[config.mk]
export PLATFORM = asap7
export DESIGN_NAME = fpu_sched
export DESIGN_NICKNAME = d
export VERILOG_FILES = /design/src/rtl/fpu_pkg.sv /design/src/rtl/fpu_sched_rr_pick.sv /design/src/rtl/fpu_sched.sv
export SDC_FILE = /design/constraint.sdc
export NUM_CORES = 1
export LEC_CHECK = 0
export BUFFER_PORTS_ARGS = -buffer_cell BUFx4_ASAP7_75t_R
export CAP_MARGIN = 10
export CORE_ASPECT_RATIO = 2
export CORE_MARGIN = 1
export CORE_UTILIZATION = 57
export CORNER = TC
export CTS_CLUSTER_SIZE = 40
export DETAILED_ROUTE_END_ITERATION = 10
export GPL_ROUTABILITY_DRIVEN = 0
export GPL_TIMING_DRIVEN = 0
export PLACE_DENSITY = 0.95
export SLEW_MARGIN = 20
export SYNTH_ARGS = -nofsm -noshare
export SYNTH_HDL_FRONTEND = slang
export SYNTH_SLANG_ARGS = --single-unit
[constraint.sdc]
# times in ps, capacitances in fF
create_clock -name clock -period 590 [get_ports clock]
set_input_delay 118 -clock clock [delete_from_list [all_inputs] [get_ports clock]]
set_output_delay 118 -clock clock [all_outputs]
set_load 1 [all_outputs]
[src/rtl/fpu_pkg.sv]
// rtl/fpu_pkg.sv - shared opcodes, error word and scheduler state type for the fpu scheduler
package fpu_pkg;

    localparam logic [3:0]  FPU_OP_ADD     = 4'b0000;
    localparam logic [3:0]  FPU_OP_MUL     = 4'b0010;
    localparam logic [3:0]  FPU_OP_DIV     = 4'b0011;

    // Result word presented to a requester when the fpu hangs and is aborted
    localparam logic [31:0] FPU_ERR_RESULT = 32'hFFFF_FFFF;

    typedef enum logic [2:0] {
        IDLE,
        CLEAR,
        ISSUE,
        WAIT,
        DRAIN,
        RESPOND
    } sched_state_t;

endpackage

[src/rtl/fpu_sched_rr_pick.sv]
// rtl/fpu_sched_rr_pick.sv - combinational round-robin picker
// Ports:
//   i_req          request vector, one bit per requester
//   i_ptr          highest-priority requester index for this pick
//   o_grant        index of the first set request at or above i_ptr, wrapping
//   o_grant_valid  at least one request is set
module rr_pick
    import fpu_pkg::*;
#(
    parameter  int NUM_REQ = 4,
    localparam int IDW     = $clog2(NUM_REQ)
) (
    input  logic [NUM_REQ-1:0] i_req,
    input  logic [IDW-1:0]     i_ptr,
    output logic [IDW-1:0]     o_grant,
    output logic               o_grant_valid
);

    int w_k;

    // Walk NUM_REQ positions starting at the pointer; the first hit wins.
    always_comb begin
        o_grant       = '0;
        o_grant_valid = 1'b0;
        w_k           = 0;
        for (int i = 0; i < NUM_REQ; i++) begin
            w_k = int'(i_ptr) + i;
            if (w_k >= NUM_REQ) begin
                w_k = w_k - NUM_REQ;
            end
            if (!o_grant_valid && i_req[IDW'(w_k)]) begin
                o_grant_valid = 1'b1;
                o_grant       = IDW'(w_k);
            end
        end
    end

endmodule

[src/rtl/fpu_sched.sv]
// rtl/fpu_sched.sv - round-robin scheduler sharing one fpu between NUM_REQ requesters
// Ports:
//   clock, reset                 system clock, synchronous active-high reset
//   req_valid/op/a/b, req_ack    per-requester request inputs and latch pulse
//   resp_valid/result/err/ready  response to the owning requester (shared result/err)
//   fpu_*                        operand, clear and handshake signals toward the fpu
module fpu_sched
    import fpu_pkg::*;
#(
    parameter  int NUM_REQ = 4,
    parameter  int TIMEOUT = 64,
    localparam int IDW     = $clog2(NUM_REQ)
) (
    input  logic                    clock,
    input  logic                    reset,
    input  logic [NUM_REQ-1:0]      req_valid,
    input  logic [4*NUM_REQ-1:0]    req_op,
    input  logic [32*NUM_REQ-1:0]   req_a,
    input  logic [32*NUM_REQ-1:0]   req_b,
    output logic [NUM_REQ-1:0]      req_ack,
    output logic [NUM_REQ-1:0]      resp_valid,
    output logic [31:0]             resp_result,
    output logic                    resp_err,
    input  logic [NUM_REQ-1:0]      resp_ready,
    output logic [3:0]              fpu_operation,
    output logic [31:0]             fpu_data_a,
    output logic [31:0]             fpu_data_b,
    output logic                    fpu_clear,
    output logic                    fpu_input_rdy,
    input  logic                    fpu_input_ack,
    input  logic                    fpu_output_rdy,
    output logic                    fpu_output_ack,
    input  logic [31:0]             fpu_result
);

    localparam int WDW = $clog2(TIMEOUT + 1);

    sched_state_t        r_state,       w_state_nxt;
    logic [IDW-1:0]      r_ptr,         w_ptr_nxt;
    logic [IDW-1:0]      r_owner,       w_owner_nxt;
    logic [NUM_REQ-1:0]  r_req_ack,     w_req_ack_nxt;
    logic [NUM_REQ-1:0]  r_resp_valid,  w_resp_valid_nxt;
    logic [31:0]         r_resp_result, w_resp_result_nxt;
    logic                r_resp_err,    w_resp_err_nxt;
    logic [3:0]          r_op,          w_op_nxt;
    logic [31:0]         r_a,           w_a_nxt;
    logic [31:0]         r_b,           w_b_nxt;
    logic                r_clear,       w_clear_nxt;
    logic                r_irdy,        w_irdy_nxt;
    logic                r_oack,        w_oack_nxt;
    logic [WDW-1:0]      r_wd,          w_wd_nxt;

    logic [IDW-1:0]      w_grant;
    logic                w_grant_valid;
    logic                w_timeout;
    logic                w_abort;

    rr_pick #(.NUM_REQ(NUM_REQ)) u_pick (
        .i_req         (req_valid),
        .i_ptr         (r_ptr),
        .o_grant       (w_grant),
        .o_grant_valid (w_grant_valid)
    );

    // The watchdog value seen here is the count of ISSUE/WAIT cycles already
    // spent, so aborting on TIMEOUT-1 lands the error response exactly
    // TIMEOUT cycles after input_rdy first went high.
    assign w_timeout = (r_wd >= WDW'(TIMEOUT - 1));

    always_comb begin
        w_state_nxt       = r_state;
        w_ptr_nxt         = r_ptr;
        w_owner_nxt       = r_owner;
        w_req_ack_nxt     = '0;
        w_resp_valid_nxt  = r_resp_valid;
        w_resp_result_nxt = r_resp_result;
        w_resp_err_nxt    = r_resp_err;
        w_op_nxt          = r_op;
        w_a_nxt           = r_a;
        w_b_nxt           = r_b;
        w_clear_nxt       = 1'b0;
        w_irdy_nxt        = r_irdy;
        w_oack_nxt        = r_oack;
        w_wd_nxt          = r_wd;
        w_abort           = 1'b0;

        case (r_state)
            IDLE: begin
                if (w_grant_valid) begin
                    w_owner_nxt            = w_grant;
                    w_op_nxt               = req_op[{w_grant, 2'b00} +: 4];
                    w_a_nxt                = req_a[{w_grant, 5'b00000} +: 32];
                    w_b_nxt                = req_b[{w_grant, 5'b00000} +: 32];
                    w_req_ack_nxt[w_grant] = 1'b1;
                    w_clear_nxt            = 1'b1;
                    w_state_nxt            = CLEAR;
                end
            end
            CLEAR: begin
                w_irdy_nxt  = 1'b1;
                w_wd_nxt    = '0;
                w_state_nxt = ISSUE;
            end
            ISSUE: begin
                w_wd_nxt = r_wd + WDW'(1);
                if (fpu_input_ack) begin
                    w_irdy_nxt  = 1'b0;
                    w_state_nxt = WAIT;
                end else if (w_timeout) begin
                    w_abort = 1'b1;
                end
            end
            WAIT: begin
                w_wd_nxt = r_wd + WDW'(1);
                if (fpu_output_rdy) begin
                    w_resp_result_nxt = fpu_result;
                    w_oack_nxt        = 1'b1;
                    w_state_nxt       = DRAIN;
                end else if (w_timeout) begin
                    w_abort = 1'b1;
                end
            end
            DRAIN: begin
                if (!fpu_output_rdy) begin
                    w_oack_nxt       = 1'b0;
                    w_resp_valid_nxt = NUM_REQ'(1) << r_owner;
                    w_resp_err_nxt   = 1'b0;
                    w_state_nxt      = RESPOND;
                end
            end
            RESPOND: begin
                if (resp_ready[r_owner]) begin
                    w_resp_valid_nxt = '0;
                    w_resp_err_nxt   = 1'b0;
                    w_ptr_nxt        = (r_owner == IDW'(NUM_REQ - 1)) ? '0 : r_owner + IDW'(1);
                    w_state_nxt      = IDLE;
                end
            end
            default: begin
                w_state_nxt = IDLE;
            end
        endcase

        // Hung fpu: clear it and hand the owner an error response.
        if (w_abort) begin
            w_irdy_nxt        = 1'b0;
            w_oack_nxt        = 1'b0;
            w_clear_nxt       = 1'b1;
            w_resp_err_nxt    = 1'b1;
            w_resp_result_nxt = FPU_ERR_RESULT;
            w_resp_valid_nxt  = NUM_REQ'(1) << r_owner;
            w_state_nxt       = RESPOND;
        end
    end

    always_ff @(posedge clock) begin
        if (reset) begin
            r_state       <= IDLE;
            r_ptr         <= '0;
            r_owner       <= '0;
            r_req_ack     <= '0;
            r_resp_valid  <= '0;
            r_resp_result <= '0;
            r_resp_err    <= 1'b0;
            r_op          <= '0;
            r_a           <= '0;
            r_b           <= '0;
            r_clear       <= 1'b1;
            r_irdy        <= 1'b0;
            r_oack        <= 1'b0;
            r_wd          <= '0;
        end else begin
            r_state       <= w_state_nxt;
            r_ptr         <= w_ptr_nxt;
            r_owner       <= w_owner_nxt;
            r_req_ack     <= w_req_ack_nxt;
            r_resp_valid  <= w_resp_valid_nxt;
            r_resp_result <= w_resp_result_nxt;
            r_resp_err    <= w_resp_err_nxt;
            r_op          <= w_op_nxt;
            r_a           <= w_a_nxt;
            r_b           <= w_b_nxt;
            r_clear       <= w_clear_nxt;
            r_irdy        <= w_irdy_nxt;
            r_oack        <= w_oack_nxt;
            r_wd          <= w_wd_nxt;
        end
    end

    assign req_ack        = r_req_ack;
    assign resp_valid     = r_resp_valid;
    assign resp_result    = r_resp_result;
    assign resp_err       = r_resp_err;
    assign fpu_operation  = r_op;
    assign fpu_data_a     = r_a;
    assign fpu_data_b     = r_b;
    assign fpu_clear      = r_clear;
    assign fpu_input_rdy  = r_irdy;
    assign fpu_output_ack = r_oack;

endmodule

==> results.md, run 1 <==
* Outcome: finished, final reports clean
* Critical Path RT at approximately 650 ps
* Core footprint at about 270 um^2
* # Max-Cap Violations at 0
* Clock share of power at 25.7%
* CTS H-Tree Depth at 4
* FF-to-FF Start: r_ptr[1]
* Synth warnings at 1
* CTS tree: done
* Max Clk Rate at 2761 MHz
* Syn-to-layout area delta at 36.39%
* I/O Pins at between 400 and 500
* Design area at ~210 um^2
* Reg2Reg Depth at 7
* Clock slew at reported path FFs at 12 ps
* NetSw at between 0.5 and 0.6 mW
* Root Buffer: BUFx8
* Clock Skews at 9.393 ps
* Fraction of layout cells with a size suffix above 1 at 62.02%
* Asr flop ratio synth at 0%
* Crit end category: flop
* 1st-iter DRT viols at 450
* Ant diodes at 0
* Top cells by area, synth: DFFHQNx1 (24%), OA211x2 (16%), OA21x2 (12%), AND3x1 (8.5%), BUFx2 (7.7%)
* Smallest hold slack at ~67 ps
* Clock sink total at 126
* Final number of setup-violating endpoints at 0
* Routed WL at 5.497 mm
* Via Count at 16240
* Net Sw Frac at roughly a third
* Top FF cell, synth: DFFHQNx1
* First-pass GRT wire length at around 8.0 mm
* Die footprint at between 300 and 400 um^2
* Gr usage total at 18.80%
* DRT Pass-1 Iters at 4
* Synthesis-stage register bit count at around 130
* Top-count cell post-synth: OA211x2
* Post-route setup slack at around 230 ps
* Post-synth top area share at approximately a quarter
* M2 wire length at around 1.4 mm
* Min Tclk post-route at ~360 ps
* Die height at 25.29 um
* CTS Hold Bufs at 0
* Post-synth top cells: OA211x2 (217), OA21x2 (180), BUFx2 (164), AND3x1 (150), INVx1 (130)
* Critical Path AT at roughly 430 ps
* Total gr overflow at 0
* Pwr dens at about 7500 nW/um^2
* RSZ-0062 raised after global routing: false
* Max-slew violation count at 0
* Final Cycle Share at between 60% and 70%
* Initial Utilization at between 50% and 60%
* Worst VDD drop at between 3 and 4 mV
* TNS Setup at 0 ps
* Reg power frac at roughly a quarter
* Wire length per cell at about 2.8 um
* CP startpoint kind: flop
* Slew @ Worst Pin at between 100 and 150 ps
* P_int at approximately 1.0 mW
* Worst hold endpoint: fpu_input_rdy
* Unique masters post-synth at 28
* CTS Buf Count at 17
* R2R setup slack at 228 ps
* Clock buffer depth at 2
* Row count at between 80 and 90
* Die width at between 10 and 15 um
* Detail Route Antenna Nets at 0
* Placed cell areas at approximately 200 um^2
* CP max FO at 10
* Mapped Avg Cell Area at roughly 0.12 um^2
* Synth Cell Area at 154.7 um^2
* Final #Nets at 2088
* Mapped Cells at about 1300
* Resize count post-CTS at 0
* Final Hold Viols at 0
* Lkg Pwr at ~220 nW
* Min-Delay Startpoint: fpu_input_rdy
* R2r endpoint: fpu_data_a[26]
* Largest net degree at the start of global routing at 17
* Logic gate share of total power at 49.3%
* WS Path Type: reg -> reg
* Slew Limit Headroom at 63.54%
* Yosys top cell by area: DFFHQNx1
* IO buf count at between 400 and 500
* HPWL after DPL at roughly 4.4 mm
* M4 WL post-DR at 960 um
* Worst Hold Depth at 2
* Vias in the first global route at roughly 15000
* Syn nets at between 1500 and 2000
* Pre-CTS setup slack at ~170 ps
* DRC at 0
* Clk Latency, worst-skew pair at 83 ps
* Worst min path class: reg -> reg
* Register area share after synthesis at a little under a quarter
* Postcts setup bufs at 0
* M3 Wirelength at roughly 2.7 mm
* DR vias/cell at around 8.3
-- final cells by class --
type | count | area, um^2
plain buffers | 175 | 13.15
fillers | 1258 | 55.51
clock inverters | 4 | 0.3208
well taps | 170 | 4.957
flip-flops and latches | 126 | 36.74
multi-input cells | 898 | 99.09
clock buffers | 28 | 7.727
inverters | 130 | 5.686
repair buffers | 424 | 43.27
-- power groups by stage --
stage	registers [mW]	logic [mW]	clock network, mW
6_report	0.395	0.779	0.406
5_1_grt	0.397	0.803	0.413
4_1_cts	0.394	0.771	0.404
3_5_place_dp	0.402	0.767	0
3_3_place_gp	0.400	0.757	0
2_1_floorplan	0.396	0.552	0
-- flip-flops by register name, indices dropped and copies added (netlist names) --
name and count:
r_owner 2, req_ack 4, fpu_data_a 32, fpu_operation 4, fpu_clear 1, r_ptr 2
fpu_input_rdy 1, resp_valid 4, fpu_output_ack 1, fpu_data_b 32, r_wd 7, resp_result 32
r_state 3, resp_err 1
-- logic make-up after synthesis --
logic type	after synthesis	synth area share, %
compound gates	664	50.58
buf+inv	305	12.18
simple gates	233	13.39
flops	126	23.76
xor+xnor	1	0.1037
-- layout by cell type (no fill, tap or decap) --
cell type,n
AND5x1,5
AO211x2,1
AO221x1,72
AO32x1,1
NAND3x1,1
AO21x1,42
OA22x2,68
NAND2x1,13
OR3x1,10
OR2x2,3
AND2x2,5
NOR2x1,39
OA211x2,217
AND4x1,4
DFFHQNx1,126
OAI21x1,5
BUFx6f,4
BUFx3,7
AND3x1,150
INVx1,130
AOI221x1,1
OA31x2,1
AOI21x1,72
BUFx4f,3
OA21x2,180
BUFx10,3
BUFx2,166
INVx3,3
BUFx4,424
INVx5,1
XOR2x2,1
OR4x1,3
BUFx24,3
BUFx16f,16
AOI211x1,4
BUFx8,1
-- worst max path at each step --
stage                            start  slack [ps]             end
after detailed placement  req_valid[1]         166  fpu_data_a[26]
after CTS                     r_ptr[1]         237  fpu_data_a[26]
after global routing          r_ptr[1]         223  fpu_data_a[26]
after floorplan           req_valid[1]         222  fpu_data_a[20]
final                         r_ptr[1]         228  fpu_data_a[26]
after global placement    req_valid[1]         169  fpu_data_a[13]
-- through the flow --
| step | utilization [%] | instances | power [mW] |
|---|---|---|---|
| floorplan | - | 1329 | 0.9474 |
| global placement | 76.15 | 1923 | 1.157 |
| detailed placement | 76.15 | 1923 | 1.169 |
| CTS | 79.17 | 1955 | 1.569 |
| global route | 79.17 | 1955 | 1.613 |
| finish | 79.17 | 1955 | 1.580 |
-- metal layers --
layer	global-route usage (%)	share of wire (%)
M2	33.40	25
M3	39.94	50
M4	8.932	17
M5	9.274	7.6
M6	0	0
M7	0	0
-- worst max-delay path: stages, from the launching register on --
cell      delay (ps)
DFFHQNx1          62
INVx1             43
NAND2x1           74
BUFx3             46
BUFx2             37
OA211x2           35
OA21x2            22
OA21x2            20
No activity file was read; power rests on OpenSTA's default activity.
==> inputs of run 2 (changes only) <==
Settings changed: CORE_UTILIZATION 57 to 47, PLACE_DENSITY 0.95 to 0.86.
Clock period 590 ps to 310 ps, I/O delays scaled along.
==> run 2 against run 1 <==
Net effect: sequential cell count did not move; power grew 93%; clock power rose by 94%; setup slack got worse by 220 ps; largest power group unchanged; highest routed layer is now M7.
==> results.md, run 2 (synthesis gave the netlist of run 1 again) <==
* Commonest non-fill, non-tap cell in the layout: BUFx4 (unchanged)
* Clock sink total at 126 (unchanged)
* Max Clk Rate at 3271 MHz (was 2761 MHz)
* Row count at 94 (was 85)
* First-pass GRT wire length at 8.165 mm (was 8.035 mm)
* Final Cycle Share at 98.63% (was 61.39%)
* HPWL after DPL at 4.522 mm (was 4.419 mm)
* Routed WL at 5.592 mm (was 5.497 mm)
* Area of the multi-input gates at 99.14 um^2 (was 99.09 um^2)
* Total gr overflow at 0 (unchanged)
* Crit-path slowest cell: DFFHQNx1 (was NAND2x1)
* Wire length per cell at 2.816 um (was 2.812 um)
* # Max-Cap Violations at 0 (unchanged)
* I/O Pins at 428 (unchanged)
* Leading cell types in the layout, fill and taps excluded: BUFx4 (424), OA211x2 (217), OA21x2 (180), AND3x1 (150), BUFx2 (136) (was BUFx4 (424), OA211x2 (217), OA21x2 (180), BUFx2 (166), AND3x1 (150))
* Final number of setup-violating endpoints at 0 (unchanged)
* Die footprint at 410.0 um^2 (was 345.2 um^2)
* Core footprint at 324.8 um^2 (was 266.5 um^2)
* Largest net degree at the start of global routing at 20 (was 17)
* Slew @ Worst Pin at 71.46 ps (was 116.7 ps)
* Min Tclk post-route at 305.8 ps (was 362.2 ps)
* CP Cell Sequence: INVx3, BUFx2, BUFx2, AND3x1, AO221x1, OA22x2, OA21x2 (was INVx1, NAND2x1, BUFx3, BUFx2, OA211x2, OA21x2, OA21x2)
* DRT Pass-1 Iters at 6 (was 4)
* Via Count at 15898 (was 16240)
* Gr usage total at 16.02% (was 18.80%)
* Ant diodes at 0 (unchanged)
* Final Hold Viols at 0 (unchanged)
* Buf/Inv on CP at 3 (unchanged)
* TNS Setup at 0 ps (unchanged)
* 1st-iter DRT viols at 453 (was 450)
* CP max FO at 10 (unchanged)
* Critical Path AT at 372 ps (was 426 ps)
* CP max stage delay at 70 ps (was 74 ps)
* Final #Nets at 2101 (was 2088)
* CTS H-Tree Depth at 4 (unchanged)
* Initial Utilization at 47.62% (was 58.05%)
* Crit path max-delay family: buffers and inverters (unchanged)
* CTS tree: done (unchanged)
* Fraction of layout cells with a size suffix above 1 at 62.40% (was 62.02%)
* FILL cells at 1683 (was 1258)
* Most common cell on crit path: BUFx2 (was OA21x2)
* Worst min path class: in -> reg (was reg -> reg)
* Clock slew at reported path FFs at 12 ps (about the same)
* Max-slew violation count at 0 (unchanged)
* RSZ-0062 raised after global routing: false (unchanged)
* Register area at 36.74 um^2 (unchanged)
* Worst VDD drop at 5.166 mV (was 3.211 mV)
* Pwr dens at 14280 nW/um^2 (was 7488 nW/um^2)
* Critical Path RT at 376 ps (was 654 ps)
* Syn-to-layout area delta at 38.27% (was 36.39%)
* CTS Buf Count at 17 (unchanged)
* Outcome: finished, final reports clean (unchanged)
* Smallest hold slack at 11.47 ps (was 67.19 ps)
* Clock buffer depth at 2 (unchanged)
* Lkg Pwr at 222.6 nW (was 216.9 nW)
* Root Buffer: BUFx8 (unchanged)
* Die width at 14.83 um (was 13.65 um)
* Detail Route Antenna Nets at 0 (unchanged)
* Slew Limit Headroom at 77.67% (was 63.54%)
* CTS Hold Bufs at 0 (unchanged)
* Die height at 27.65 um (was 25.29 um)
* DRC at 0 (unchanged)
* DR vias/cell at 8.005 (was 8.307)
* CP startpoint kind: flop (unchanged)
* Vias in the first global route at 14986 (was 15194)
* R2R setup slack at 4 ps (was 228 ps)
* Clk Latency, worst-skew pair at 85 ps (was 83 ps)
* Crit end category: flop (unchanged)
* WS Path Type: reg -> reg (unchanged)
* IO buf count at 424 (unchanged)
* Clock Skews at 9.769 ps (was 9.393 ps)
run 2: final timing paths:
check / from / end / cells after the start
hold reg to reg: fpu_input_rdy / fpu_input_rdy / 2
hold / removal: reset / r_wd[5] / 2
setup reg to reg: r_ptr[1] / fpu_data_a[20] / 7
setup / recovery: r_ptr[1] / fpu_data_a[20] / 7
run 2: repair_timing:
action,CTS,global route
setup buffers,7,8
endpoints found under the hold margin,0,0
pin swaps,3,4
endpoints found under the setup margin,102,105
resized for setup,15,21
run 2: routing by layer:
layer	GRT usage (%)	wire length, um
M2	28.65	1562
M6	0	0
M5	6.895	355
M7	0.1500	6
M4	9.158	964
M3	33.53	2702
run 2: area by class of cell:
class,count,share of cell area [%]
Clock buffer,25,3.518
Multi-Input combinational cell,898,46.36
Clock inverter,7,0.3136
Timing Repair Buffer,439,20.98
Buffer,173,6.409
Inverter,130,2.672
Tap cell,188,2.563
Sequential cell,126,17.18
run 2: per-stage QoR:
step	instances	total power, mW	worst slack, ps	cell area, um^2	util, %
after floorplan	1329	1.803	5.904	154.7	-
final	1986	3.053	4.244	213.9	65.84
after CTS	1979	3.024	0.7365	212.7	65.50
after global placement	1941	2.212	-35.91	203.5	62.64
after global routing	1986	3.128	0.2352	213.9	65.84
after detailed placement	1941	2.227	-38.87	203.5	62.64
run 2: power by group:
part | switching [mW] | total [mW] | internal (mW)
combinational | 0.696 | 1.51 | 0.818
clock | 0.257 | 0.788 | 0.531
sequential | 0.0750 | 0.751 | 0.676
